<file path="config.mk">
export PLATFORM = ihp-sg13g2
export DESIGN_NAME = rsa_modmult
export DESIGN_NICKNAME = d
export VERILOG_FILES = /design/src/rtl/rsa_pkg.sv /design/src/rtl/rsa_modstep.sv /design/src/rtl/rsa_modmult.sv
export SDC_FILE = /design/constraint.sdc
export NUM_CORES = 2
export LEC_CHECK = 0
export ABC_AREA = 0
export BUFFER_PORTS_ARGS = -buffer_cell sg13g2_buf_2
export CAP_MARGIN = 20
export CORE_MARGIN = 25
export CORE_UTILIZATION = 31
export CTS_BUF_LIST = sg13g2_buf_4 sg13g2_buf_8
export CTS_CLUSTER_DIAMETER = 40
export DETAILED_ROUTE_END_ITERATION = 16
export PLACE_DENSITY = 0.41
export SYNTH_ARGS = -nofsm -noshare
export SYNTH_HDL_FRONTEND = slang
export SYNTH_HIERARCHICAL = 1
export SYNTH_SLANG_ARGS = --single-unit
</file>
<file path="constraint.sdc">
create_clock -name clk -period 22 [get_ports clk]
set_clock_uncertainty 0.2 [all_clocks]
set_input_delay 2.2 -clock clk [delete_from_list [all_inputs] [get_ports clk]]
set_output_delay 2.2 -clock clk [all_outputs]
set_load 0.01 [all_outputs]
</file>
<file path="src/rtl/rsa_pkg.sv">
// Shared definitions for the RSA modular multiplier.
//   RSA_WIDTH_DEF : default operand/modulus width in bits
//   rsa_state_t   : controller state encoding
package rsa_pkg;

    localparam int RSA_WIDTH_DEF = 128;

    typedef enum logic [1:0] {
        IDLE = 2'b00,
        CALC = 2'b01,
        DONE = 2'b10
    } rsa_state_t;

endpackage

</file>
<file path="src/rtl/rsa_modstep.sv">
// One Blakley interleaved step: r_next = (2*r + a_bit*b) mod n.
// Ports:
//   r      : current partial result, already reduced (r < n)
//   a_bit  : current multiplier bit
//   b      : multiplicand (b < n)
//   n      : modulus
//   r_next : reduced partial result
module rsa_modstep
    import rsa_pkg::*;
#(
    parameter int WIDTH = RSA_WIDTH_DEF
) (
    input  logic [WIDTH-1:0] r,
    input  logic             a_bit,
    input  logic [WIDTH-1:0] b,
    input  logic [WIDTH-1:0] n,
    output logic [WIDTH-1:0] r_next
);

    localparam int XW = WIDTH + 2;

    logic [XW-1:0] n_x;
    logic [XW-1:0] t0;
    logic [XW-1:0] t1;

    // 2r + b < 3n < 2^(WIDTH+2), so two extra bits hold the sum without loss
    // and at most two subtractions of n bring it back below n.
    always_comb begin
        n_x = {2'b00, n};
        t0  = {1'b0, r, 1'b0} + (a_bit ? {2'b00, b} : '0);
        t1  = (t0 >= n_x) ? (t0 - n_x) : t0;
        // after the second subtraction the value is below n, so WIDTH bits suffice
        r_next = (t1 >= n_x) ? WIDTH'(t1 - n_x) : t1[WIDTH-1:0];
    end

endmodule

</file>
<file path="src/rtl/rsa_modmult.sv">
// Sequential modular multiplier: result = (a*b) mod n, one bit of a per cycle.
// Ports:
//   clk, rst : clock, synchronous active-high reset
//   start    : request, sampled only in IDLE
//   a, b, n  : operands and modulus, captured on the accepting edge
//   busy     : high in CALC and DONE
//   done     : one-cycle pulse, result/err valid
//   err      : operand error (n==0, a>=n or b>=n)
//   result   : (a*b) mod n, held until the next accepted start
//
// state | meaning
// IDLE  | waiting for start
// CALC  | processing one bit of a per cycle, MSB first
// DONE  | done pulse, returns to IDLE
module rsa_modmult
    import rsa_pkg::*;
#(
    parameter int WIDTH = RSA_WIDTH_DEF
) (
    input  logic             clk,
    input  logic             rst,
    input  logic             start,
    input  logic [WIDTH-1:0] a,
    input  logic [WIDTH-1:0] b,
    input  logic [WIDTH-1:0] n,
    output logic             busy,
    output logic             done,
    output logic             err,
    output logic [WIDTH-1:0] result
);

    localparam int IW = (WIDTH > 1) ? $clog2(WIDTH) : 1;

    rsa_state_t       state;
    rsa_state_t       state_nxt;
    logic [WIDTH-1:0] a_q;
    logic [WIDTH-1:0] b_q;
    logic [WIDTH-1:0] n_q;
    logic [WIDTH-1:0] acc;
    logic [WIDTH-1:0] acc_nxt;
    logic [IW-1:0]    idx;
    logic             op_bad;

    assign op_bad = (n == '0) || (a >= n) || (b >= n);

    rsa_modstep #(
        .WIDTH (WIDTH)
    ) u_step (
        .r      (acc),
        .a_bit  (a_q[idx]),
        .b      (b_q),
        .n      (n_q),
        .r_next (acc_nxt)
    );

    always_ff @(posedge clk) begin
        if (rst) begin
            state <= IDLE;
        end else begin
            state <= state_nxt;
        end
    end

    always_comb begin
        state_nxt = state;
        case (state)
            IDLE: begin
                if (start) begin
                    state_nxt = op_bad ? DONE : CALC;
                end
            end
            CALC: begin
                if (idx == '0) begin
                    state_nxt = DONE;
                end
            end
            DONE:    state_nxt = IDLE;
            default: state_nxt = IDLE;
        endcase
    end

    always_ff @(posedge clk) begin
        if (rst) begin
            a_q    <= '0;
            b_q    <= '0;
            n_q    <= '0;
            acc    <= '0;
            idx    <= '0;
            err    <= 1'b0;
            result <= '0;
        end else begin
            case (state)
                IDLE: begin
                    if (start) begin
                        result <= '0;
                        if (op_bad) begin
                            err <= 1'b1;
                        end else begin
                            err <= 1'b0;
                            a_q <= a;
                            b_q <= b;
                            n_q <= n;
                            acc <= '0;
                            idx <= IW'(WIDTH - 1);
                        end
                    end
                end
                CALC: begin
                    acc <= acc_nxt;
                    idx <= idx - 1'b1;
                    if (idx == '0) begin
                        result <= acc_nxt;
                    end
                end
                default: ;
            endcase
        end
    end

    assign busy = (state == CALC) || (state == DONE);
    assign done = (state == DONE);

endmodule
</file>
==> results.json <==
{
  "outcome": "completed",
  "cts_setup_buffers": 0,
  "dpl.cell_count": 13400,
  "relSlewSlack_pct": 51.1,
  "fp.coreArea_sq_mm": 0.507,
  "antenna_found_initial": 36,
  "worstPathRequired_ns": 22.18,
  "cp_slowest_cell": "a22oi_1",
  "ys_warn_count": 4,
  "start_util_pct": 31.2,
  "hold_path_startpoint": "acc[32]$_SDFFE_PP0P_",
  "clockBufferDepth": 4,
  "final_cells": 13800,
  "synth_common_cells": "o21ai_1, buf_1, nand2_1, nor2b_1, nor2_1",
  "worstReg2RegStart": "idx[0]$_SDFFE_PP0P_",
  "drt-initial-drc-count": 7323,
  "synth_area_leader_cell": "dfrbpq_1",
  "netlist-cell-type-count": 47,
  "die-area_sq_mm": 0.584,
  "synth_top_cells_by_area": "dfrbpq_1, xnor2_1, o21ai_1",
  "clk_latency_ns": 0.54,
  "fmax_ghz": 0.0555,
  "worstSetupStartpointType": "flop",
  "worst_ep_arrival_time_ns": 18.21,
  "drv_fanout": 0,
  "cts_buffers": 236,
  "placement.io_buffers": 517,
  "fillers": 35100,
  "r2r_cells": 76,
  "grt.total_usage_pct": 11.8,
  "cpMostUsedCell": "buf_1",
  "place_hpwl_um": 483000,
  "reg2reg_slack_ns": 3.97,
  "grt_pass1_vias": 90000,
  "hold_viol": 0,
  "cts_tree": "done",
  "critical_path_class": "flop to flop",
  "drive_gt1_share_pct": 7.20,
  "synth_area_sq_mm": 0.158,
  "cp_max_fo": 8,
  "ys_seq_area_share_pct": 20.1,
  "firstDrtPassIters": 7,
  "clockRootBuffer": "buf_8",
  "tap_cells": 0,
  "drt-wirelength-per-cell_um": 40.5,
  "viasPerCell": 6.72,
  "fin_tns_setup_ns": 0,
  "whs_path_depth": 2,
  "netlist.area_leader.share_pct": 20.1,
  "synth_ff_type": "dfrbpq_1",
  "clkTransAtPathRegs_ns": 0.03,
  "fin_crit_ns": 18.03,
  "die_h_um": 765,
  "drcViolationCount": 0,
  "grt.overflow.total": 0,
  "ys_ff_latch": 650,
  "max_stage_delay_ns": 0.65,
  "pin_count": 518,
  "setup_viol": 0,
  "die_w_um": 765,
  "wl_um": 559000,
  "avgSynthCellArea_sq_um": 12.2,
  "rows": 188,
  "drtAntennaViolNets": 0,
  "worstReg2RegEnd": "acc[40]$_SDFFE_PP0P_",
  "grt_max_degree": 9,
  "rsz0062_at_grt": "no",
  "end_kind": "flop",
  "whs_endpoint": "acc[32]$_SDFFE_PP0P_",
  "grt_pass1_wl_um": 770000,
  "synthCells": 13000,
  "maxCapViolCount": 0,
  "synth_most_common_cell": "o21ai_1",
  "holdCritPathClass": "flop to flop",
  "area_growth_pct": 3.46,
  "cts_sinks": 650,
  "htree_levels": 5,
  "vias": 92800,
  "cts-hold-fix-buffers": 0,
  "globalplace.congestion": 0.582,
  "maxSlewViolCount": 0,
  "max_slew.worst_pin.slew_ns": 1.23,
  "nets": 14000,
  "cts_resized": 0,
  "fin_crit_sh_pct": 82.0
}
==> area by class of cell <==
cell class	count	area, sq um	share of cell area (%)
clock buffer	291	6860	4.19
clock inverter	123	925	0.565
tie	650	4720	2.88
multi-input combinational	9888	104000	63.4
inverter	708	3870	2.37
sequential	650	31800	19.4
timing repair buffer	1482	11700	7.14
antenna	6	32.7	0.0199
==> how the worst max path moves through the flow <==
stage                                   start  slack (ns)  cells after the start                    end
after floorplan           idx[0]$_SDFFE_PP0P_       12.78                     79  acc[127]$_SDFFE_PP0P_
after global placement    idx[0]$_SDFFE_PP0P_        4.07                     76   acc[40]$_SDFFE_PP0P_
after detailed placement  idx[0]$_SDFFE_PP0P_        3.83                     77   acc[40]$_SDFFE_PP0P_
after CTS                 idx[0]$_SDFFE_PP0P_        3.74                     77   acc[40]$_SDFFE_PP0P_
after global routing      idx[0]$_SDFFE_PP0P_        2.29                     77   acc[40]$_SDFFE_PP0P_
final                     idx[0]$_SDFFE_PP0P_        3.97                     76   acc[40]$_SDFFE_PP0P_
==> flip-flops by register name, summed over array words and instances, names as in the netlist <==
signal  count
acc       128
err         1
state       2
a_q       128
result    128
b_q       128
idx         7
n_q       128
==> worst max-delay path: cells and delay by family, from the launching register on <==
family	cells	cell delay [ns]
and+or+nand+nor	20	4.06
muxes	3	0.69
xor gates and xnor gates	3	0.85
AOI/OAI and AO/OA	28	6.19
buffers and inverters	22	5.63
DFF	1	0.24
==> per-layer routing <==
metal	global-route usage, %	wire length [um]	up-vias	share of wire, %
Metal1	-	-	44800	-
Metal4	0.945	34700	102	6.2
Metal5	0.0496	1190	-	0.21
Metal2	26.5	260000	44300	47
Metal3	20.1	263000	3547	47
==> cells by family after synthesis <==
group	count (synthesis)	synth area share, %
multiplexers	511	6.35
XOR/XNOR	1148	10.5
AND/OR/NAND/NOR	5151	28.9
AO/OA/AOI/OAI	3078	19.8
buffers and inverters	2473	14.3
flip-flops	650	20.1
other	1	0.00459
==> layout by cell type (no fill, tap or decap), types with 58 or more instances in the layout <==
| master | synthesis | final |
|---|---|---|
| a21o_1 | 252 | 252 |
| o21ai_1 | 1277 | 1277 |
| nand3b_1 | 176 | 176 |
| xnor2_1 | 810 | 810 |
| dfrbpq_1 | 650 | 650 |
| buf_1 | 1091 | 964 |
| inv_1 | 699 | 743 |
| a221oi_1 | 279 | 279 |
| a21oi_1 | 760 | 760 |
| xor2_1 | 338 | 338 |
| nor2_1 | 990 | 990 |
| tiehi | 1 | 650 |
| nor3_1 | 238 | 238 |
| nand2b_1 | 326 | 326 |
| and2_1 | 275 | 275 |
| nand4_1 | 163 | 163 |
| nand2_1 | 1020 | 1020 |
| mux2_1 | 470 | 470 |
| a22oi_1 | 491 | 491 |
| buf_2 | 307 | 518 |
| buf_8 | 137 | 291 |
| nor4_1 | 108 | 108 |
| nor2b_1 | 1014 | 1014 |
| and3_1 | 101 | 101 |
| inv_2 | 8 | 58 |
| or3_1 | 61 | 61 |
| or2_1 | 147 | 147 |
| nand3_1 | 369 | 369 |
==> through the flow <==
stage	cell area, sq um	utilization, %	setup WS (ns)	hold WS, ns
detailed placement	156000	30.7	3.83	0.0988
CTS	164000	32.3	3.74	0.108
global route	164000	32.3	2.29	0.124
global placement	156000	30.7	4.07	0.0916
finish	164000	32.3	3.97	0.107
floorplan	163000	-	12.78	0.0899
Power is left out: the tool's default activity adds up to more than one toggle a clock period on the data nets, which glitch-free logic cannot reach.
